$ cat src/rtl/mips_pkg.sv
// Shared encodings for the MIPS decode stage: opcodes, functs, ALU ops and field widths.
package mips_pkg;

    localparam int INSTR_W  = 32;
    localparam int REG_W    = 5;
    localparam int IMM_W    = 32;
    localparam int SHAMT_W  = 5;
    localparam int ALU_OP_W = 3;

    // Primary opcodes
    localparam logic [5:0] OP_RTYPE = 6'h00;
    localparam logic [5:0] OP_BEQ   = 6'h04;
    localparam logic [5:0] OP_ADDI  = 6'h08;
    localparam logic [5:0] OP_ANDI  = 6'h0C;
    localparam logic [5:0] OP_ORI   = 6'h0D;
    localparam logic [5:0] OP_LUI   = 6'h0F;
    localparam logic [5:0] OP_LW    = 6'h23;
    localparam logic [5:0] OP_SW    = 6'h2B;

    // R-type funct codes
    localparam logic [5:0] FN_SLL = 6'h00;
    localparam logic [5:0] FN_SRL = 6'h02;
    localparam logic [5:0] FN_ADD = 6'h20;
    localparam logic [5:0] FN_SUB = 6'h22;
    localparam logic [5:0] FN_AND = 6'h24;
    localparam logic [5:0] FN_OR  = 6'h25;
    localparam logic [5:0] FN_SLT = 6'h2A;

    typedef enum logic [ALU_OP_W-1:0] {
        ALU_ADD = 3'd0,
        ALU_SUB = 3'd1,
        ALU_AND = 3'd2,
        ALU_OR  = 3'd3,
        ALU_SLT = 3'd4,
        ALU_SLL = 3'd5,
        ALU_SRL = 3'd6,
        ALU_LUI = 3'd7
    } alu_op_e;

    function automatic logic [IMM_W-1:0] sign_ext16(input logic [15:0] v);
        return {{16{v[15]}}, v};
    endfunction

    function automatic logic [IMM_W-1:0] zero_ext16(input logic [15:0] v);
        return {16'h0000, v};
    endfunction

endpackage

$ cat src/rtl/id_decoder.sv
// Combinational instruction decoder: controls, destination, immediate and operand usage.
module id_decoder
    import mips_pkg::*;
(
    input  logic [INSTR_W-1:0]  instr,
    output logic [REG_W-1:0]    dst,
    output logic [IMM_W-1:0]    imm,
    output logic [SHAMT_W-1:0]  shamt,
    output logic [ALU_OP_W-1:0] alu_op,
    output logic                alu_src,
    output logic                reg_write,
    output logic                mem_read,
    output logic                mem_write,
    output logic                branch,
    output logic                uses_rs,
    output logic                uses_rt,
    output logic                illegal
);

    logic [5:0]       opcode;
    logic [5:0]       funct;
    logic [15:0]      imm16;
    logic [REG_W-1:0] rt;
    logic [REG_W-1:0] rd;
    logic             writes;

    assign opcode = instr[31:26];
    assign funct  = instr[5:0];
    assign imm16  = instr[15:0];
    assign rt     = instr[20:16];
    assign rd     = instr[15:11];

    // Writes to $0 are dropped here so EX/WB never see a live write to the zero register.
    assign reg_write = writes && (dst != '0);

    // Opcode/funct decode; every output defaults to the bubble value.
    always_comb begin
        dst       = '0;
        imm       = '0;
        shamt     = '0;
        alu_op    = ALU_ADD;
        alu_src   = 1'b0;
        writes    = 1'b0;
        mem_read  = 1'b0;
        mem_write = 1'b0;
        branch    = 1'b0;
        uses_rs   = 1'b0;
        uses_rt   = 1'b0;
        illegal   = 1'b0;
        case (opcode)
            OP_RTYPE: begin
                dst     = rd;
                shamt   = instr[10:6];
                writes  = 1'b1;
                uses_rs = 1'b1;
                uses_rt = 1'b1;
                case (funct)
                    FN_ADD: alu_op = ALU_ADD;
                    FN_SUB: alu_op = ALU_SUB;
                    FN_AND: alu_op = ALU_AND;
                    FN_OR:  alu_op = ALU_OR;
                    FN_SLT: alu_op = ALU_SLT;
                    FN_SLL: begin
                        alu_op  = ALU_SLL;
                        uses_rs = 1'b0;
                    end
                    FN_SRL: begin
                        alu_op  = ALU_SRL;
                        uses_rs = 1'b0;
                    end
                    default: begin
                        illegal = 1'b1;
                        writes  = 1'b0;
                        dst     = '0;
                        uses_rs = 1'b0;
                        uses_rt = 1'b0;
                    end
                endcase
            end
            OP_ADDI: begin
                dst     = rt;
                imm     = sign_ext16(imm16);
                alu_op  = ALU_ADD;
                alu_src = 1'b1;
                writes  = 1'b1;
                uses_rs = 1'b1;
            end
            OP_ANDI: begin
                dst     = rt;
                imm     = zero_ext16(imm16);
                alu_op  = ALU_AND;
                alu_src = 1'b1;
                writes  = 1'b1;
                uses_rs = 1'b1;
            end
            OP_ORI: begin
                dst     = rt;
                imm     = zero_ext16(imm16);
                alu_op  = ALU_OR;
                alu_src = 1'b1;
                writes  = 1'b1;
                uses_rs = 1'b1;
            end
            OP_LUI: begin
                dst     = rt;
                imm     = {imm16, 16'h0000};
                alu_op  = ALU_LUI;
                alu_src = 1'b1;
                writes  = 1'b1;
            end
            OP_LW: begin
                dst      = rt;
                imm      = sign_ext16(imm16);
                alu_op   = ALU_ADD;
                alu_src  = 1'b1;
                writes   = 1'b1;
                mem_read = 1'b1;
                uses_rs  = 1'b1;
            end
            OP_SW: begin
                imm       = sign_ext16(imm16);
                alu_op    = ALU_ADD;
                alu_src   = 1'b1;
                mem_write = 1'b1;
                uses_rs   = 1'b1;
                uses_rt   = 1'b1;
            end
            OP_BEQ: begin
                imm     = sign_ext16(imm16);
                alu_op  = ALU_SUB;
                branch  = 1'b1;
                uses_rs = 1'b1;
                uses_rt = 1'b1;
            end
            default: illegal = 1'b1;
        endcase
    end

endmodule

$ cat src/rtl/id_stage.sv
// ID stage: regFile read addressing, WB bypass, load-use hazard detection and the ID/EX register.
module id_stage
    import mips_pkg::*;
#(
    parameter int DATA_W = 32,
    parameter int RA_W   = 5
) (
    input  logic              i_clk,
    input  logic              i_rst,
    input  logic [31:0]       i_instr,
    input  logic              i_valid,
    input  logic              i_flush,
    output logic [RA_W-1:0]   o_raddr1,
    output logic [RA_W-1:0]   o_raddr2,
    input  logic [DATA_W-1:0] i_rdata1,
    input  logic [DATA_W-1:0] i_rdata2,
    input  logic              i_wb_we,
    input  logic [RA_W-1:0]   i_wb_waddr,
    input  logic [DATA_W-1:0] i_wb_wdata,
    output logic              o_stall,
    output logic              o_illegal,
    output logic              o_ex_valid,
    output logic [DATA_W-1:0] o_ex_rs_data,
    output logic [DATA_W-1:0] o_ex_rt_data,
    output logic [DATA_W-1:0] o_ex_imm,
    output logic [4:0]        o_ex_shamt,
    output logic [RA_W-1:0]   o_ex_rs,
    output logic [RA_W-1:0]   o_ex_rt,
    output logic [RA_W-1:0]   o_ex_dst,
    output logic [2:0]        o_ex_alu_op,
    output logic              o_ex_alu_src,
    output logic              o_ex_reg_write,
    output logic              o_ex_mem_read,
    output logic              o_ex_mem_write,
    output logic              o_ex_branch
);

    logic [RA_W-1:0]     dec_dst;
    logic [DATA_W-1:0]   dec_imm;
    logic [4:0]          dec_shamt;
    logic [2:0]          dec_alu_op;
    logic                dec_alu_src;
    logic                dec_reg_write;
    logic                dec_mem_read;
    logic                dec_mem_write;
    logic                dec_branch;
    logic                dec_uses_rs;
    logic                dec_uses_rt;
    logic                dec_illegal;
    logic [DATA_W-1:0]   rs_val;
    logic [DATA_W-1:0]   rt_val;
    logic                hazard;
    logic                bubble;

    id_decoder u_dec (
        .instr     (i_instr),
        .dst       (dec_dst),
        .imm       (dec_imm),
        .shamt     (dec_shamt),
        .alu_op    (dec_alu_op),
        .alu_src   (dec_alu_src),
        .reg_write (dec_reg_write),
        .mem_read  (dec_mem_read),
        .mem_write (dec_mem_write),
        .branch    (dec_branch),
        .uses_rs   (dec_uses_rs),
        .uses_rt   (dec_uses_rt),
        .illegal   (dec_illegal)
    );

    assign o_raddr1 = i_instr[25:21];
    assign o_raddr2 = i_instr[20:16];

    // Operand fetch: $0 is hard zero, otherwise a same-cycle WB write wins over the array read.
    always_comb begin
        rs_val = i_rdata1;
        rt_val = i_rdata2;
        if (o_raddr1 == '0)
            rs_val = '0;
        else if (i_wb_we && (i_wb_waddr == o_raddr1))
            rs_val = i_wb_wdata;
        if (o_raddr2 == '0)
            rt_val = '0;
        else if (i_wb_we && (i_wb_waddr == o_raddr2))
            rt_val = i_wb_wdata;
    end

    // A load in EX cannot forward in time; any consumer of its destination must wait a cycle.
    assign hazard = o_ex_valid && o_ex_mem_read && (o_ex_dst != '0) &&
                    ((dec_uses_rs && (o_raddr1 == o_ex_dst)) ||
                     (dec_uses_rt && (o_raddr2 == o_ex_dst)));

    assign o_stall   = hazard && i_valid && !i_flush && !i_rst;
    assign o_illegal = i_valid && dec_illegal && !i_rst;
    assign bubble    = i_rst || i_flush || hazard || !i_valid || dec_illegal;

    // ID/EX pipeline register: load a bubble or the freshly decoded instruction.
    always_ff @(posedge i_clk) begin
        if (bubble) begin
            o_ex_valid     <= 1'b0;
            o_ex_rs_data   <= '0;
            o_ex_rt_data   <= '0;
            o_ex_imm       <= '0;
            o_ex_shamt     <= '0;
            o_ex_rs        <= '0;
            o_ex_rt        <= '0;
            o_ex_dst       <= '0;
            o_ex_alu_op    <= '0;
            o_ex_alu_src   <= 1'b0;
            o_ex_reg_write <= 1'b0;
            o_ex_mem_read  <= 1'b0;
            o_ex_mem_write <= 1'b0;
            o_ex_branch    <= 1'b0;
        end else begin
            o_ex_valid     <= 1'b1;
            o_ex_rs_data   <= rs_val;
            o_ex_rt_data   <= rt_val;
            o_ex_imm       <= dec_imm;
            o_ex_shamt     <= dec_shamt;
            o_ex_rs        <= o_raddr1;
            o_ex_rt        <= o_raddr2;
            o_ex_dst       <= dec_dst;
            o_ex_alu_op    <= dec_alu_op;
            o_ex_alu_src   <= dec_alu_src;
            o_ex_reg_write <= dec_reg_write;
            o_ex_mem_read  <= dec_mem_read;
            o_ex_mem_write <= dec_mem_write;
            o_ex_branch    <= dec_branch;
        end
    end

endmodule

$ cat config.mk
export PLATFORM = ihp-sg13g2
export DESIGN_NAME = id_stage
export DESIGN_NICKNAME = d
export VERILOG_FILES = /design/src/rtl/mips_pkg.sv /design/src/rtl/id_decoder.sv /design/src/rtl/id_stage.sv
export SDC_FILE = /design/constraint.sdc
export NUM_CORES = 1
export LEC_CHECK = 0
export BUFFER_PORTS_ARGS = -buffer_cell sg13g2_buf_2
export CAP_MARGIN = 20
export CORE_AREA = 24 24 194 197
export DETAILED_ROUTE_END_ITERATION = 7
export DIE_AREA = 0 0 218 221
export PLACE_DENSITY = 0.69
export SLEW_MARGIN = 20
export SYNTH_ARGS = -nofsm -noshare
export SYNTH_HDL_FRONTEND = slang
export SYNTH_HIERARCHICAL = 1
export SYNTH_SLANG_ARGS = --single-unit
export TNS_END_PERCENT = 20
$ cat constraint.sdc
create_clock -name i_clk -period 3.85 [get_ports i_clk]
set_clock_uncertainty 0.2 [all_clocks]
set_input_delay 0 -clock i_clk [delete_from_list [all_inputs] [get_ports i_clk]]
set_output_delay 0 -clock i_clk [all_outputs]
set_load 0.05 [all_outputs]
$ cat ihp-sg13g2_excerpts/config.mk
# Excerpt of ihp-sg13g2/config.mk
# A value set with ?= is a default, which the design's own settings replace.
export DONT_USE_CELLS += \
sg13g2_lgcp_1 \
sg13g2_sighold \
sg13g2_slgcp_1 \
sg13g2_dfrbp_2
export MIN_ROUTING_LAYER    ?= Metal2
export MAX_ROUTING_LAYER    ?= Metal5
$ cat ihp-sg13g2_excerpts/tech.lef
# Excerpt of ihp-sg13g2/lef/sg13g2_tech.lef
LAYER Metal1
  TYPE ROUTING ;
  DIRECTION HORIZONTAL ;
  PITCH 0.42 ;
  WIDTH 0.16 ;
END Metal1
LAYER Metal2
  TYPE ROUTING ;
  DIRECTION VERTICAL ;
  PITCH 0.48 ;
  WIDTH 0.20 ;
END Metal2
LAYER Metal3
  TYPE ROUTING ;
  DIRECTION HORIZONTAL ;
  PITCH 0.42 ;
  WIDTH 0.20 ;
END Metal3
LAYER Metal4
  TYPE ROUTING ;
  DIRECTION VERTICAL ;
  PITCH 0.48 ;
  WIDTH 0.20 ;
END Metal4
LAYER Metal5
  TYPE ROUTING ;
  DIRECTION HORIZONTAL ;
  PITCH 0.42 ;
  WIDTH 0.20 ;
END Metal5
# Excerpt of ihp-sg13g2/lef/sg13g2_stdcell.lef
SITE CoreSite
  CLASS CORE ;
  SIZE 0.48 BY 3.78 ;
END CoreSite
$ cat ihp-sg13g2_excerpts/setRC.tcl
# Excerpt of ihp-sg13g2/setRC.tcl
# Resistance in kohm and capacitance in pF, per um of wire. Final timing uses extracted values instead.
set_layer_rc -layer Metal2 -resistance 2.53519E-03 -capacitance 1.69121E-04
set_layer_rc -layer Metal3 -resistance 1.54329E-03 -capacitance 1.82832E-04
set_layer_rc -layer Metal4 -resistance 6.31424E-04 -capacitance 1.66454E-04
set_layer_rc -layer Metal5 -resistance 6.84051E-04 -capacitance 8.57431E-05
set_wire_rc -signal -resistance 2.07259E-03 -capacitance 1.73072E-04
set_wire_rc -clock -resistance 2.48603E-03 -capacitance 1.44812E-04
$ cat ihp-sg13g2_excerpts/cells.lib
/* Excerpt of the cell library that the flow read, with its values unchanged. Cells: for some kinds
   of gate, the type with the most total area after synthesis of run 1. It also covers part of the
   worst setup path after synthesis of run 1. Some of that path's arcs have their delay table, in
   full. Of an arc's conditions, only those that set its delay on the path are kept. Further tables
   are examples, with their first few index points only. Everything else is left out. */
/* ihp-sg13g2/lib/sg13g2_stdcell_typ_1p20V_25C.lib */
library (sg13g2_stdcell_typ_1p20V_25C) {
  delay_model : table_lookup;
  capacitive_load_unit (1,pf);
  leakage_power_unit : "1pW";
  time_unit : "1ns";
  voltage_unit : "1V";
  nom_temperature : 25;
  nom_voltage : 1.2;
  operating_conditions (sg13g2_stdcell_typ_1p20V_25C) {
    process : 1;
    temperature : 25;
    voltage : 1.2;
  }
  power_lut_template (POWER_7x7ds1) {
    variable_1 : input_transition_time;
    variable_2 : total_output_net_capacitance;
  }
  lu_table_template (TIMING_DELAY_7x7ds1) {
    variable_1 : input_net_transition;
    variable_2 : total_output_net_capacitance;
  }
  power_lut_template (passive_POWER_7x1ds1) {
    variable_1 : input_transition_time;
  }
  cell (sg13g2_a21oi_1) {
    area : 9.072;
    cell_leakage_power : 114.477;
    pin (Y) {
      direction : "output";
      function : "!((A1*A2)+B1)";
      timing () {
        related_pin : "B1";
        timing_sense : negative_unate;
        timing_type : combinational;
        when : "(A1 * !A2)";
        cell_fall (TIMING_DELAY_7x7ds1) {
          index_1 ("0.0186, 0.0966, 0.174, 0.3294, 0.6408, 1.263, 2.5074");
          index_2 ("0.001, 0.0234, 0.039, 0.0648, 0.108, 0.18, 0.3");
          values ( \
            "0.0222611, 0.0743531, 0.10908, 0.166455, 0.262454, 0.422416, 0.68893", \
            "0.0440485, 0.120523, 0.158282, 0.216673, 0.31273, 0.47274, 0.739557", \
            "0.0556424, 0.155019, 0.199287, 0.263072, 0.361697, 0.521813, 0.78804", \
            "0.0705636, 0.206756, 0.263456, 0.340963, 0.451861, 0.618426, 0.885465", \
            "0.0902977, 0.282609, 0.35997, 0.462048, 0.600134, 0.793414, 1.07854", \
            "0.11463, 0.387467, 0.498386, 0.638619, 0.826027, 1.07259, 1.41312", \
            "0.142128, 0.521548, 0.682962, 0.887897, 1.14802, 1.48885, 1.93339" \
          );
        }
      }
    }
    pin (A1) {
      direction : "input";
      capacitance : 0.00301392;
    }
    pin (A2) {
      direction : "input";
      capacitance : 0.00304949;
    }
    pin (B1) {
      direction : "input";
      capacitance : 0.00287829;
    }
  }
  cell (sg13g2_and2_1) {
    area : 9.072;
    pin (X) {
      direction : "output";
      function : "(A*B)";
      timing () {
        related_pin : "A";
        timing_sense : positive_unate;
        timing_type : combinational;
        cell_rise (TIMING_DELAY_7x7ds1) {
          index_1 ("0.0186, 0.0966, 0.174, 0.3294, 0.6408, 1.263, 2.5074");
          index_2 ("0.001, 0.0234, 0.039, 0.0648, 0.108, 0.18, 0.3");
          values ( \
            "0.0662975, 0.135082, 0.178785, 0.250414, 0.370133, 0.569514, 0.901405", \
            "0.0984872, 0.168245, 0.211872, 0.283658, 0.403311, 0.603293, 0.934841", \
            "0.119611, 0.190195, 0.234048, 0.305842, 0.425474, 0.624939, 0.957404", \
            "0.149466, 0.222967, 0.266575, 0.337999, 0.457728, 0.657588, 0.989787", \
            "0.189275, 0.270038, 0.31354, 0.384691, 0.503639, 0.703789, 1.03538", \
            "0.24278, 0.336912, 0.380839, 0.4522, 0.570777, 0.769751, 1.10164", \
            "0.314294, 0.430414, 0.478318, 0.550556, 0.670703, 0.870141, 1.2022" \
          );
        }
      }
    }
    pin (A) {
      direction : "input";
      capacitance : 0.00254256;
    }
    pin (B) {
      direction : "input";
      capacitance : 0.00253612;
    }
  }
  cell (sg13g2_dfrbpq_1) {
    area : 48.9888;
    cell_leakage_power : 510.516;
    pin (Q) {
      direction : "output";
      function : "IQ";
    }
    pin (CLK) {
      direction : "input";
      capacitance : 0.00276968;
      internal_power () {
        rise_power (passive_POWER_7x1ds1) {
          index_1 ("0.0186, 0.0966, 0.174");
          values ( \
            "0.0110468, 0.0106605, 0.0106869" \
          );
        }
      }
    }
    pin (D) {
      direction : "input";
      capacitance : 0.00141962;
    }
    pin (RESET_B) {
      direction : "input";
      capacitance : 0.00508666;
    }
    ff (IQ,IQN) {
      clear : "RESET_B'";
      clocked_on : "CLK";
      next_state : "D";
    }
  }
  cell (sg13g2_nand2b_1) {
    area : 9.072;
    cell_leakage_power : 128.618;
    pin (Y) {
      direction : "output";
      function : "!(!A_N*B)";
      internal_power () {
        related_pin : "B";
        rise_power (POWER_7x7ds1) {
          index_1 ("0.0186, 0.0966, 0.174");
          index_2 ("0.001, 0.0234, 0.039");
          values ( \
            "0.00203708, 0.00218975, 0.00216363", \
            "0.00189283, 0.00205823, 0.00208232", \
            "0.00202284, 0.00199807, 0.00203456" \
          );
        }
      }
    }
    pin (A_N) {
      direction : "input";
      capacitance : 0.00224218;
    }
    pin (B) {
      direction : "input";
      capacitance : 0.00302537;
    }
  }
  cell (sg13g2_nor2_2) {
    area : 10.8864;
    cell_leakage_power : 165.861;
    pin (Y) {
      direction : "output";
      function : "!(A+B)";
    }
    pin (A) {
      direction : "input";
      capacitance : 0.00580332;
    }
    pin (B) {
      direction : "input";
      capacitance : 0.00560432;
    }
  }
  cell (sg13g2_or2_1) {
    area : 9.072;
    pin (X) {
      direction : "output";
      function : "(A+B)";
      timing () {
        related_pin : "A";
        timing_sense : positive_unate;
        timing_type : combinational;
        cell_rise (TIMING_DELAY_7x7ds1) {
          index_1 ("0.0186, 0.0966, 0.174, 0.3294, 0.6408, 1.263, 2.5074");
          index_2 ("0.001, 0.0234, 0.039, 0.0648, 0.108, 0.18, 0.3");
          values ( \
            "0.0563667, 0.122341, 0.165774, 0.237463, 0.357008, 0.555979, 0.887581", \
            "0.0935304, 0.160028, 0.203514, 0.275138, 0.394738, 0.594669, 0.925671", \
            "0.117497, 0.184864, 0.228309, 0.299867, 0.419418, 0.618627, 0.95038", \
            "0.152188, 0.221451, 0.264793, 0.336617, 0.45612, 0.655116, 0.987167", \
            "0.198737, 0.275622, 0.318411, 0.389313, 0.508599, 0.707384, 1.03908", \
            "0.261431, 0.350174, 0.393657, 0.464476, 0.583084, 0.781821, 1.1128", \
            "0.339497, 0.449747, 0.495955, 0.566761, 0.686559, 0.884863, 1.21571" \
          );
        }
      }
    }
    pin (A) {
      direction : "input";
      capacitance : 0.00246875;
    }
    pin (B) {
      direction : "input";
      capacitance : 0.00229712;
    }
  }
}
After elaboration in Yosys (flattened, before gate mapping)
Index checks and enable logic that the tools add are counted.

Output and inout bits: 137. Bits in registers: 125. Input port bits: 138. Logic and storage cells: 90.

Reduce and logical (&&, ||, !) cells: 39. Mux-type cells: 19. Eq/ne operators: 17. Bitwise gates (word level): 1.

Operator list (number): case mux 32 bit (3 select lines) (1); two-way mux 32 bit (2); == test 6 bit, second input constant (7); == test 6 x 4 -> 1 bit, second input constant (4); == test 5 bit (4); case mux 3 bit (6 select lines) (1); case mux 3 bit (5 select lines) (1); OR reduction 7 bit (2); logical AND 1 bit (13); logical NOT 6 bit (2); OR reduction 6 bit (2); logical NOT 5 bit (2); case mux 5 bit (2 select lines) (1); nonzero test 5 bit (2); OR reduction 2 bit (5); OR reduction 5 bit (2); two-way mux 1 bit (8); case mux 1 bit (2 select lines) (4); == test 6 x 2 -> 1 bit, second input constant (1); == test 6 x 3 -> 1 bit, second input constant (1); logical OR 1 bit (5); two-way mux 5 bit (1); OR reduction 4 bit (1); logical NOT 1 bit (3); NOT 1 bit (1).

Depth between registers and ports, before layout
Gate-level depths: netlist of run 1.

Word-level depth: 11. Depth in mapped cells: 13. Gate-level depth less buffers: 9.

Modules after synthesis
The synthesis of run 1 kept the hierarchy.

Modules (own cells, without submodules): id_stage (instances 1, sequential area each 6123.6 µm², area an instance 9957.4 µm², cells each 524); id_decoder (instances 1, sequential area each 0.0 µm², area an instance 1418.8 µm², cells each 135).

Worst setup path before layout of run 1
OpenSTA, ideal clock, no wires.

Kind: input-to-output. Start point: in i_instr[28]. End point: out o_stall. Arrival: 1452 ps. Setup slack: 2198 ps. Required time: 3650 ps. Cell stages on the path: 9. Path buffers: 1. Path through: buf_8 -> nor2b_1 -> a21oi_1 -> or3_1 -> a21oi_2 -> or2_1 -> and2_1 -> a22oi_1 -> nor4_1.

Word-level cells in the longest chain between the ends: 9. Elaborated cells between the ends (all ways): 18. Those cells by class: eq/ne (6); mux (2); reduce/logical (10).

Ends and longest elaborated chain: from (decl) (RTL line id_stage.sv:10) `input logic [31:0] i_instr,`; == test 6 bit, or another cell as far along (RTL line id_decoder.sv:50) `case (opcode)`; OR reduction 6 bit (no source line); case mux 1 bit (2 select lines) (*) (RTL line id_decoder.sv:50); via dec_uses_rs (RTL line id_stage.sv:47) `logic dec_uses_rs;`; logical AND 1 bit (*) (RTL line id_stage.sv:90) `((dec_uses_rs && (o_raddr1 == o_ex_dst)) ||`; logical OR 1 bit (*) (RTL line id_stage.sv:90); logical AND 1 bit (*) (RTL line id_stage.sv:89) `assign hazard = o_ex_valid && o_ex_mem_read && (o_ex_dst != '0) &&`; logical AND 1 bit (*) (3 in series) (RTL line id_stage.sv:93) `assign o_stall = hazard && i_valid && !i_flush && !i_rst;`; to (decl) (RTL line id_stage.sv:20) `output logic o_stall,`.

The timed path passes the listed nets; every way through them passes the cells marked *.

Worst setup path after layout of run 1
Start point: in i_instr[26]. End point: reg o_ex_rt_data[12].

Word-level cells in the longest chain between the ends: 10. Elaborated cells between the ends (all ways): 22. Those cells by class: eq/ne (7); mux (3); reduce/logical (12).

Ends and longest elaborated chain: == test 6 bit, or another cell as far along (RTL line id_decoder.sv:50); OR reduction 6 bit (no source line); case mux 1 bit (2 select lines) (*) (RTL line id_decoder.sv:50); via dec_uses_rs (RTL line id_stage.sv:47); logical AND 1 bit (*) (RTL line id_stage.sv:90); logical OR 1 bit (*) (RTL line id_stage.sv:90); logical AND 1 bit (*) (RTL line id_stage.sv:89); logical OR 1 bit (*) (3 in series) (RTL line id_stage.sv:95) `assign bubble = i_rst || i_flush || hazard || !i_valid || dec_illegal;`; OR reduction 2 bit (no source line) (*); to (signal assigned) (RTL line id_stage.sv:117) `o_ex_rt_data <= rt_val;`; to (decl) (RTL line id_stage.sv:24) `output logic [DATA_W-1:0] o_ex_rt_data,`.

Marked as above. A chain may end at the register's enable or synchronous reset.

Cells and area after synthesis of run 1, for the excerpt's cell types
Instances and area: dfrbpq_1 (number 125, area of all instances 6123.6 µm²); nand2b_1 (number 73, area of all instances 662.3 µm²); nor2_2 (number 59, area of all instances 642.3 µm²); a21oi_1 (number 67, area of all instances 607.8 µm²); and2_1 (number 29, area of all instances 263.1 µm²); or2_1 (number 4, area of all instances 36.3 µm²); types not in the excerpt (31) (number 302, area of all instances 3040.9 µm²); total (number 659, area of all instances 11376.2 µm²).

Slew, load and delay along the worst setup path after synthesis of run 1
OpenSTA, ideal clock, no wires.

Kind: input-to-output. Arrival at the input port: 0.0000 ns.

Arcs: buf_8 (timing arc A->X, edge in and out rise->rise, slew at the input 0.0000 ns, load capacitance 0.0342 pF, cell delay 0.0598 ns, output arrival 0.0598 ns); nor2b_1 (timing arc B_N->Y, edge in and out rise->rise, slew at the input 0.0296 ns, load capacitance 0.0030 pF, cell delay 0.0880 ns, output arrival 0.1478 ns); a21oi_1 (timing arc B1->Y, edge in and out rise->fall, slew at the input 0.0438 ns, load capacitance 0.0023 pF, cell delay 0.0328 ns, output arrival 0.1806 ns); or3_1 (timing arc C->X, edge in and out fall->fall, slew at the input 0.0438 ns, load capacitance 0.0060 pF, cell delay 0.1386 ns, output arrival 0.3192 ns); a21oi_2 (timing arc A2->Y, edge in and out fall->rise, slew at the input 0.0434 ns, load capacitance 0.0267 pF, cell delay 0.1364 ns, output arrival 0.4556 ns); or2_1 (timing arc A->X, edge in and out rise->rise, slew at the input 0.1376 ns, load capacitance 0.0025 pF, cell delay 0.1108 ns, output arrival 0.5664 ns); and2_1 (timing arc A->X, edge in and out rise->rise, slew at the input 0.0258 ns, load capacitance 0.0032 pF, cell delay 0.0759 ns, output arrival 0.6422 ns); a22oi_1 (timing arc A2->Y, edge in and out rise->fall, slew at the input 0.0286 ns, load capacitance 0.0128 pF, cell delay 0.1028 ns, output arrival 0.7450 ns); nor4_1 (timing arc C->Y, edge in and out fall->rise, slew at the input 0.1069 ns, load capacitance 0.0500 pF, cell delay 0.7070 ns, output arrival 1.4520 ns).

Arrival: 1.4520 ns. Required time: 3.6500 ns. Setup slack: 2.1980 ns.

==> run_results.csv, run 1 <==
group,metric,value,unit
yosys,synth-compound-area-share,8.74,%
run,max_cap_viol_count,0,
status,violations,"fanout limit",
floorplan,pin_count,275,
pwr,peakVddDrop,3.38,mV
route,dr.pass1.iters,5,
clocking,postCtsSetupBuffers,0,
global_route,globalRoutemetal3Util,15.1,%
global_route,overflow,0,
route,avgRoutedWirePerCell,29.9,µm
route,num_vias,6971,
yosys,yosysMostFrequentCell,"dfrbpq_1",
timing,max_slew_margin,78.2,%
timing,worst_pin_slew,0.546,ns
route,drc,0,
critical_path,path_cells,"dlygate4sd3_1, buf_2, buf_1, nor4_2, dlygate4sd3_1, and2_1, inv_1, nor3_1, or2_1, and2_1, a22oi_1, o21ai_1, buf_1, buf_1, a21oi_1, dlygate4sd3_1",
floorplan,core,28900,µm²
timing,final.min_clock_period,3.07,ns
global_route,use_metal4,0.740,%
pwr,power_density,195,nW/µm²
min_path,min_path_type,"input port to flip-flop",
critical_path,cp-endpoint,"o_ex_rt_data[12]",
yosys,synth.area.mux_share,0,%
critical_path,worstPathArrival,3.12,ns
critical_path,cp-end-kind,"flip-flop",
critical_path,path_delay_family,"buffers and inverters",
clocking,htreeDepth,5,
yosys,synth_area,11400,µm²
yosys,synth_comb_area_leader,"simple AND/OR/NAND/NOR gates",
critical_path,crit_path_top_delay_cell,"dlygate4sd3_1",
cells_and_area,area_growth,72.9,%
cells_and_area,n_antenna_cell,0,
clocking,cts_tree,"done",
global_route,globalRouteTotalUtil,10.5,%
yosys,avgSynthCellArea,17.3,µm²
cells_and_area,drive_gt1_share,29.3,%
cells_and_area,fillerInstances,1290,
yosys,synthSimpleGateAreaFrac,23.8,%
global_route,grt_max_degree,17,
global_route,grt_pass1_wl,55500,µm
critical_path,required,3.90,ns
pwr,p_int,3.17,mW
status,outcome,"finished with violations",
yosys,ys_types,37,
critical_path,critical_path_peak_fanout,8,
timing,rsz0062_at_grt,"false",
global_route,top_usage_layer,"Metal2",
yosys,synth-seq-cells,125,
yosys,netlist.area_leader.share,53.8,%
clocking,numCtsBuffers,49,
clocking,cts_resized,0,
critical_path,cp.depth,16,
pwr,power_frac_clock,45.9,%
floorplan,fp-row-count,45,
clocking,clk_latency,0.36,ns
pwr,p_leak,777,nW
clocking,cts_buffer_depth,3,
floorplan,die-height,221,µm
floorplan,die_area,48200,µm²
floorplan,start_util,39.4,%
timing,finalHoldViolCount,0,
clocking,cts_root_buf,"buf_8",
yosys,synthTopCellsByCount,"dfrbpq_1 (125), nand2_1 (77), nand2b_1 (73)",
yosys,synthFlopType,"dfrbpq_1",
placement,dp_hpwl,24100,µm
global_route,antenna_found_initial,0,
timing,drv_fanout,1,
timing,min_period_over_period,79.7,%
critical_path,worstSetupPathType,"input port to flip-flop",
clocking,clkSinkCount,125,
pwr,p_sw,665,µW
critical_path,r2r_end,"o_ex_rt_data[12]",
floorplan,tap_cells,0,
yosys,syn_inst,659,
pwr,pwr-share-comb,8.0,%
yosys,synth_warnings,4,
pwr,seqPwrFrac,46.1,%
cells_and_area,nets,1484,
yosys,yosysSeqAreaShare,53.8,%
critical_path,critical_path_buf_inv_count,8,
pwr,sw_frac_of_total,17.3,%
route,ant_nets,0,
pwr,total_power,3.84,mW
clocking,clk_pin_slew,0.03,ns
placement,io_buffers,274,
critical_path,cp-startpoint,"i_instr[26]",
yosys,synthTopCellsByArea,"dfrbpq_1 (54%), nand2b_1 (5.8%), nor2_2 (5.6%)",
placement,globalplace.congestion,0.609,
critical_path,critPathLaunchType,"input port",
critical_path,reg2reg_depth,8,
yosys,synth-xor-area-share,2.68,%
route,drt-total-wl,40300,µm
critical_path,critPathMaxStageDelay,0.41,ns
route,vias_per_cell,5.18,
floorplan,die_w,218,µm
critical_path,r2r_slack,1.51,ns
timing,setup_viol,0,
timing,maxSlewViolCount,0,
critical_path,reg2reg_from,"o_ex_dst[0]",
global_route,grt_pass1_vias,7000,
yosys,synth_top_area_cell,"dfrbpq_1",
timing,fmax,326,MHz
timing,setup_tns,0,ns
global_route,gr-usage-metal2,27.8,%
route,drt_iter0_drc,366,
## final cells by class
type	count	area [µm²]	share of cell area, %
Timing Repair Buffer	559	6710	34.1
Sequential cell	125	6120	31.1
Multi-Input combinational cell	414	4010	20.4
Clock buffer	49	1500	7.65
Tie cell	125	907	4.61
Inverter	72	396	2.01
Clock inverter	3	16.3	0.0830
## how the worst min path moves through the flow
stage                    from               end  slack [ns]  depth (start not counted)
2_1_floorplan     i_instr[21]        o_ex_rs[0]       -0.11                          2
3_3_place_gp    i_wb_wdata[1]   o_ex_rs_data[1]       -0.02                          3
3_5_place_dp   i_wb_wdata[12]  o_ex_rt_data[12]       -0.02                          3
4_1_cts           i_instr[29]    o_ex_mem_write       -0.27                          5
5_1_grt          i_rdata2[12]  o_ex_rt_data[12]      -0.006                          4
6_report          i_rdata2[6]   o_ex_rt_data[6]      0.0002                          4
## kinds of logic after synthesis
kind of cell	Yosys count
buf+inv	119
other cells	1
simple gates	292
flops	125
xor+xnor	21
compound gates	101
## worst reg2reg max path, stage delays in order (launching register included)
cell,delay [ns]
dfrbpq_1,0.21
xor2_1,0.12
nor4_2,0.17
a22oi_1,0.17
o21ai_1,0.40
buf_1,0.27
buf_1,0.22
a21oi_1,0.08
dlygate4sd3_1,0.39
## power by group through the flow
stage	registers (mW)	logic, mW	clock network (mW)
after CTS	1.77	0.277	1.75
after global routing	1.77	0.326	1.84
after global placement	1.78	0.171	0
final	1.77	0.306	1.76
after floorplan	1.79	0.0905	0
after detailed placement	1.78	0.172	0
## metal layers
metal | wire [µm] | share of wire [%] | vias up
Metal5 | 0 | 0 | -
Metal4 | 2560 | 6.3 | 0
Metal2 | 21600 | 54 | 3249
Metal3 | 16100 | 40 | 324
Metal1 | - | - | 3398
## registers in the layout, indices dropped and copies added (netlist names), 3 cells and up
signal,flops
o_ex_rt_data,32
o_ex_dst,5
o_ex_rt,5
o_ex_rs,5
o_ex_rs_data,32
o_ex_alu_op,3
o_ex_shamt,5
o_ex_imm,32
## repair_timing
action / 4_1_cts / 5_1_grt
endpoints found under the setup margin: 0 / 0
hold endpoints to repair: 125 / 22
hold buffers: 223 / 15
## metrics by stage
step	instances	utilization, %	area, µm²	worst slack (ns)	hold WS, ns
floorplan	783	-	12300	2.20	-0.108
global placement	1057	49.3	14300	1.49	-0.0201
detailed placement	1057	49.3	14300	1.48	-0.0179
CTS	1332	67.2	19400	0.772	-0.268
global route	1347	68.0	19700	0.532	-0.00555
finish	1347	68.0	19700	0.781	0.000193
## layout by cell type (no fill, tap or decap), types with 3 or more instances in the layout
cell,instances
o21ai_1,13
buf_1,47
nor4_1,8
nor3_1,4
a21o_1,16
buf_8,33
or2_1,4
nor2_2,59
nand3_1,8
tiehi,125
nor2b_1,4
buf_16,16
nor4_2,3
buf_2,274
dfrbpq_1,125
dlygate4sd3_1,238
nand4_1,3
nand2b_1,73
a21oi_1,67
xnor2_1,4
nor2_1,8
nand2_1,77
xor2_1,17
inv_1,73
and2_1,29
Power figures use the tool's default switching activity.
==> run 2: changes to the inputs <==
- ABC_AREA: default -> 1
- CORE_AREA: 24 24 194 197 -> 24 24 198 201
- DIE_AREA: 0 0 218 221 -> 0 0 222 225
- PLACE_DENSITY: 0.69 -> 0.68
- clock period: 3.85 -> 2.9 ns (I/O delays scaled with it)
==> run 2 against run 1 <==
The flow still finishes with violations (fanout limit). Sequential power increased by 33%. Via count is 4.5% lower. First-iteration DRC count is 8.7% lower. Die area is 3.7% higher. Critical endpoint is now o_ex_rs_data[10]. Highest routed layer is now Metal5.
==> run_results.csv, run 2 <==
group,metric,value,unit
status,outcome,"finished with violations",
status,violations,"fanout limit",
clocking,clk_pin_slew,0.02,ns
cells_and_area,fillerInstances,1433,
critical_path,critPathMaxStageDelay,0.42,ns
run,max_cap_viol_count,0,
critical_path,critPathLaunchType,"input port",
yosys,yosysMostFrequentCell,"nand2_2",
floorplan,start_util,39.5,%
clocking,cts_tree,"done",
floorplan,core,30200,µm²
pwr,sw_frac_of_total,17.0,%
cells_and_area,area_growth,66.1,%
critical_path,required,2.94,ns
yosys,yosysSeqAreaShare,51.3,%
cells_and_area,n_antenna_cell,0,
route,metal3_length,14700,µm
critical_path,critical_path_peak_fanout,8,
timing,worst_pin_slew,0.475,ns
cells_and_area,final-instance-count-excl-fill,1359,
route,drt-total-wl,37400,µm
cells_and_area,finalInstanceArea,19800,µm²
critical_path,worstSetupPathType,"input port to flip-flop",
route,dr.pass1.iters,5,
timing,drv_fanout,1,
critical_path,cp-end-kind,"flip-flop",
yosys,synth_area,11900,µm²
route,num_vias,6655,
timing,setup_tns,0,ns
clocking,numCtsBuffers,49,
placement,place_inst,1093,
timing,max_slew_margin,81.0,%
timing,finalHoldViolCount,0,
clocking,cts_root_buf,"buf_8",
floorplan,tap_cells,0,
floorplan,die-height,225,µm
global_route,grt_pass1_vias,6988,
pwr,p_sw,876,µW
clocking,clkSinkCount,125,
placement,globalplace.congestion,0.593,
yosys,syn_inst,696,
yosys,synthTopCellsByArea,"dfrbpq_1 (51%), nand2_2 (12%), nor2b_1 (6.8%)",
timing,rsz0062_at_grt,"false",
clocking,clk_latency,0.36,ns
pwr,peakVddDrop,7.91,mV
global_route,grt_max_degree,17,
min_path,min_path_type,"input port to flip-flop",
cells_and_area,nets,1496,
yosys,synth_top_area_cell,"dfrbpq_1",
pwr,power_density,259,nW/µm²
global_route,overflow,0,
timing,fin_hold_ws,0.0136,ns
clocking,htreeDepth,5,
floorplan,fp-row-count,46,
global_route,grt_pass1_wl,53900,µm
critical_path,worstPathArrival,2.82,ns
critical_path,crit_top_cell,"dlygate4sd3_1",
floorplan,die_area,50000,µm²
floorplan,pin_count,275,
yosys,synth_warnings,4,
timing,final.min_clock_period,2.78,ns
route,top_layer,"Metal5",
critical_path,crit_path_top_delay_cell,"dlygate4sd3_1",
cells_and_area,top_regs,"o_ex_imm x32, o_ex_rs_data x32, o_ex_rt_data x32",
cells_and_area,final_cell_mix,"buf_2 (277), dlygate4sd3_1 (206), nand2_2 (131), dfrbpq_1 (125), tiehi (125)",
clocking,cts_buffer_depth,3,
placement,dp_hpwl,26600,µm
route,drc,0,
timing,maxSlewViolCount,0,
yosys,netlist.area_leader.share,51.3,%
critical_path,path_delay_family,"buffers and inverters",
pwr,pwr-share-comb,9.5,%
cells_and_area,drive_gt1_share,38.3,%
route,wl_metal2,20400,µm
pwr,p_int,4.26,mW
critical_path,critical_path_buf_inv_count,8,
critical_path,path_cells,"dlygate4sd3_1, buf_2, dlygate4sd3_1, inv_4, nor2_1, nor4_2, nand2_2, buf_2, buf_1, nand2_2, nand2_2, dlygate4sd3_1, nor2b_2, dlygate4sd3_1",
timing,min_period_over_period,95.9,%
route,wl_metal4,2260,µm
timing,setup_viol,0,
route,drt_iter0_drc,334,
global_route,antenna_found_initial,0,
cells_and_area,final_common_cell,"buf_2",
global_route,globalRouteTotalUtil,9.80,%
yosys,ys_types,30,
yosys,synth-seq-cells,125,
pwr,seqPwrFrac,45.7,%
floorplan,die_w,222,µm
pwr,power_frac_clock,44.8,%
placement,placed_area,14900,µm²
placement,io_buffers,274,
yosys,avgSynthCellArea,17.1,µm²
pwr,p_leak,851,nW
timing,fmax,359,MHz
route,ant_nets,0,
yosys,synthTopCellsByCount,"nand2_2 (131), dfrbpq_1 (125), nor2b_1 (90)",
route,avgRoutedWirePerCell,27.5,µm
route,vias_per_cell,4.90,
yosys,synthFlopType,"dfrbpq_1",
-- run 2: cell count changes after synthesis, moves of 41 or more --
cell / before / now
inv_1: 70 / 28
a21oi_1: 67 / 2
nand3_1: 8 / 77
nand2b_1: 73 / 3
nor2b_1: 4 / 90
nand2_2: 0 / 131
nor2_2: 59 / 18
-- run 2: path summary, 6_finish.rpt --
kind                             startpoint          endpoint  slack, ns  cells after the start
worst max-delay path            i_instr[21]  o_ex_rs_data[10]       0.12                     14
worst max register to register  o_ex_dst[1]        o_ex_rs[1]       1.17                     10
worst min-delay path                  i_rst       o_ex_dst[0]       0.01                      6
worst min register to register   o_ex_valid        o_ex_valid       0.49                      6
-- run 2: cell families after synthesis --
logic type	after synthesis	synth area share (%)
other	1	0.0608
XOR/XNOR	12	1.46
buffers and inverters	87	8.82
flip-flops	125	51.3
AND/OR/NAND/NOR	443	36.1
AO/OA/AOI/OAI	28	2.25
-- run 2: power by group through the flow --
| stage | Combinational (mW) | Sequential, mW | Clock, mW |
|---|---|---|---|
| floorplan | 0.197 | 2.38 | 0 |
| global placement | 0.311 | 2.37 | 0 |
| detailed placement | 0.314 | 2.37 | 0 |
| CTS | 0.474 | 2.35 | 2.32 |
| global route | 0.525 | 2.35 | 2.41 |
| finish | 0.491 | 2.35 | 2.30 |
-- run 2: timing repair --
item,in CTS,in global routing
setup endpoints to repair,0,16
setup buffers,0,8
endpoints found under the hold margin,125,0
resized for setup,0,1
hold buffers,206,0
-- run 2: area by class of cell --
type | count | area [µm²] | area share (%)
clock buffers | 49 | 1500 | 7.59
clock inverters | 3 | 16.3 | 0.0824
inverters | 36 | 225 | 1.14
multi-input cells | 483 | 4750 | 24.0
flip-flops and latches | 125 | 6120 | 30.9
tie cells | 125 | 907 | 4.58
repair buffers | 538 | 6290 | 31.7
-- run 2: metrics by stage --
stage | utilization, % | worst slack, ns | total power, mW
after floorplan | - | 1.40 | 2.57
after global placement | 49.2 | 0.590 | 2.68
after detailed placement | 49.2 | 0.533 | 2.68
after CTS | 65.3 | 0.0988 | 5.14
after global routing | 65.6 | 0.0135 | 5.29
final | 65.6 | 0.118 | 5.14
-- run 2: layer usage --
layer   up-vias  global-route usage [%]
Metal5        -                       0
Metal2     2929                    25.5
Metal4        6                   0.807
Metal1     3466                       -
Metal3      254                    14.1
-- run 2: worst min-delay path, stage by stage --
cell and delay (ns):
buf_2 0.05, nand2b_1 0.11, nor3_1 0.08, nand2_1 0.10, buf_1 0.14, nor2b_1 0.05
==> run 3: changes to the inputs <==
- BUFFER_PORTS_ARGS: -buffer_cell sg13g2_buf_2 -> default
- CTS_CLUSTER_SIZE: default -> 8
- DONT_BUFFER_PORTS: default -> 1
- PLACE_DENSITY: 0.68 -> 0.58
- SLEW_MARGIN: 20 -> 40
==> run 3 against run 2 <==
The flow finishes with violations (fanout limit, setup timing). Critical path depth is 2 lower. Clock power hardly changed. Combinational power is 4.9% lower. Sequential power hardly changed. First-iteration DRC count is 18% higher. Clock-buffer cell count stayed put. Power is 0.32% higher. Final cell count is 12% lower. Maximum frequency is 4.4% lower. Critical path type unchanged. Highest routed layer is now Metal4.
==> run_results.csv, run 3 (synthesized netlist as in run 2, its figures left out) <==
group,metric,value,unit
status,outcome,"finished with violations",
status,violations,"fanout limit, setup timing",
route,wl_metal4,2030,µm
floorplan,pin_count,275,
min_path,hp-start,"i_wb_wdata[2]",
critical_path,r2r_slack,0.66,ns
floorplan,start_util,39.5,%
critical_path,reg2reg_from,"o_ex_dst[1]",
route,drt-total-wl,38300,µm
min_path,holdPathStages,4,
timing,max_slew_margin,80.1,%
clocking,numCtsBuffers,49,
timing,final.min_clock_period,2.91,ns
global_route,grt_max_degree,17,
floorplan,fp-row-count,46,
critical_path,reg2reg_depth,11,
clocking,cts_tree,"done",
floorplan,die_area,50000,µm²
floorplan,die_w,222,µm
critical_path,critPathMaxStageDelay,0.55,ns
pwr,total_power,5.16,mW
floorplan,tap_cells,0,
min_path,min_path_type,"input port to flip-flop",
placement,io_buffers,0,
timing,setup_tns,-0.00994,ns
global_route,grt_pass1_vias,5878,
critical_path,r2r_end,"o_ex_rs_data[9]",
placement,dp_hpwl,24500,µm
critical_path,crit_top_cell,"dlygate4sd3_1",
timing,worst_pin_slew,0.500,ns
placement,globalplace.congestion,0.600,
clocking,clkSinkCount,125,
cells_and_area,final_common_cell,"dlygate4sd3_1",
critical_path,crit_path_top_delay_cell,"dlygate4sd3_1",
route,metal3_length,15800,µm
cells_and_area,top_regs,"o_ex_imm x32, o_ex_rs_data x32, o_ex_rt_data x32",
route,avgRoutedWirePerCell,32.1,µm
route,ant_nets,0,
global_route,antenna_found_initial,0,
route,vias_per_cell,5.35,
min_path,min_to,"o_ex_rt_data[2]",
route,dr.pass1.iters,5,
route,wl_metal2,20400,µm
cells_and_area,nets,1328,
cells_and_area,drive_gt1_share,20.7,%
route,drt_iter0_drc,395,
critical_path,critPathLaunchType,"input port",
clocking,cts_root_buf,"buf_8",
global_route,overflow,0,
run,max_cap_viol_count,0,
route,drc,0,
route,num_vias,6374,
clocking,clk_pin_slew,0.02,ns
critical_path,critical_path_peak_fanout,7,
global_route,grt_pass1_wl,47900,µm
cells_and_area,area_growth,59.6,%
timing,setup_viol,1,
clocking,clk_latency,0.37,ns
timing,min_period_over_period,100,%
global_route,globalRouteTotalUtil,8.85,%
cells_and_area,n_antenna_cell,0,
critical_path,cp-end-kind,"flip-flop",
timing,maxSlewViolCount,0,
clocking,htreeDepth,5,
timing,fin_hold_ws,0.000463,ns
clocking,cts_buffer_depth,3,
critical_path,worstPathArrival,2.96,ns
critical_path,path_cells,"dlygate4sd3_1, xor2_1, nor3_2, nand2_2, buf_1, buf_1, nand2_2, dlygate4sd3_1, nand2_2, dlygate4sd3_1, nor2b_2, dlygate4sd3_1",
floorplan,core,30200,µm²
timing,worst_slack,-0.00994,ns
pwr,peakVddDrop,7.44,mV
pwr,p_leak,903,nW
timing,fmax,344,MHz
cells_and_area,final_cell_mix,"dlygate4sd3_1 (308), nand2_2 (131), dfrbpq_1 (125), tiehi (125), nor2b_1 (90)",
critical_path,worstSetupPathType,"input port to flip-flop",
timing,finalHoldViolCount,0,
pwr,power_density,271,nW/µm²
timing,drv_fanout,1,
floorplan,die-height,225,µm
critical_path,required,2.95,ns
==> run 3: cell types whose count changed in the layout (fill, tap and decap cells not counted), sizes merged <==
cell / previous run / this run
dlygate4sd2: 0 / 3
buf: 381 / 108
dlygate4sd3: 206 / 308
==> run 3: what timing repair did <==
item                                    in CTS  in global routing
resized for setup                            0                  4
endpoints found under the setup margin       0                 22
hold buffers                               178                133
endpoints found under the hold margin      135                 79
setup buffers                                0                  8
==> run 3: where the power goes <==
part | internal (mW) | total (mW) | switching (mW)
registers | 2.35 | 2.36 | 0.0149
clock network | 1.64 | 2.33 | 0.693
logic | 0.282 | 0.467 | 0.185
==> run 3: layer usage <==
| layer | track usage [%] | part of all wire, % | vias to the layer above |
|---|---|---|---|
| Metal1 | - | - | 3136 |
| Metal3 | 13.9 | 41 | 251 |
| Metal4 | 0.330 | 5.3 | 0 |
| Metal2 | 21.9 | 53 | 2987 |
| Metal5 | 0 | 0 | - |
==> run 3: area by class of cell <==
| cell class | count | area [µm²] |
|---|---|---|
| Inverter | 36 | 225 |
| Tie cell | 125 | 907 |
| Timing Repair Buffer | 370 | 5520 |
| Fill cell | 1425 | 11200 |
| Sequential cell | 125 | 6120 |
| Clock buffer | 49 | 1500 |
| Multi-Input combinational cell | 483 | 4750 |
| Clock inverter | 3 | 16.3 |
==> run 3: worst max-delay path: cells and delay by family <==
kind	cells	cell delay, ns
buffers and inverters	6	2.13
xor gates and xnor gates	1	0.16
and+or+nand+nor	5	0.67
==> run 3: how the worst max path moves through the flow <==
stage | from | endpoint | slack, ns
final | i_instr[25] | o_ex_rs_data[2] | -0.01
after global routing | i_instr[25] | o_ex_rs_data[2] | -0.08
after CTS | i_instr[21] | o_ex_rs_data[2] | 0.03
after detailed placement | i_instr[30] | o_ex_imm[17] | 0.68
after global placement | i_instr[30] | o_ex_imm[4] | 0.76
after floorplan | i_instr[30] | o_stall | 1.40
==> run 3: per-stage QoR <==
step                      cell area (µm²)  setup WS [ns]  cells  utilization [%]
after floorplan                     12800           1.40    820                -
after global placement              12400          0.764    820             41.0
after detailed placement            12400          0.675    820             41.0
after CTS                           16800         0.0323   1050             55.6
after global routing                19000        -0.0845   1191             63.0
final                               19000       -0.00994   1191             63.0
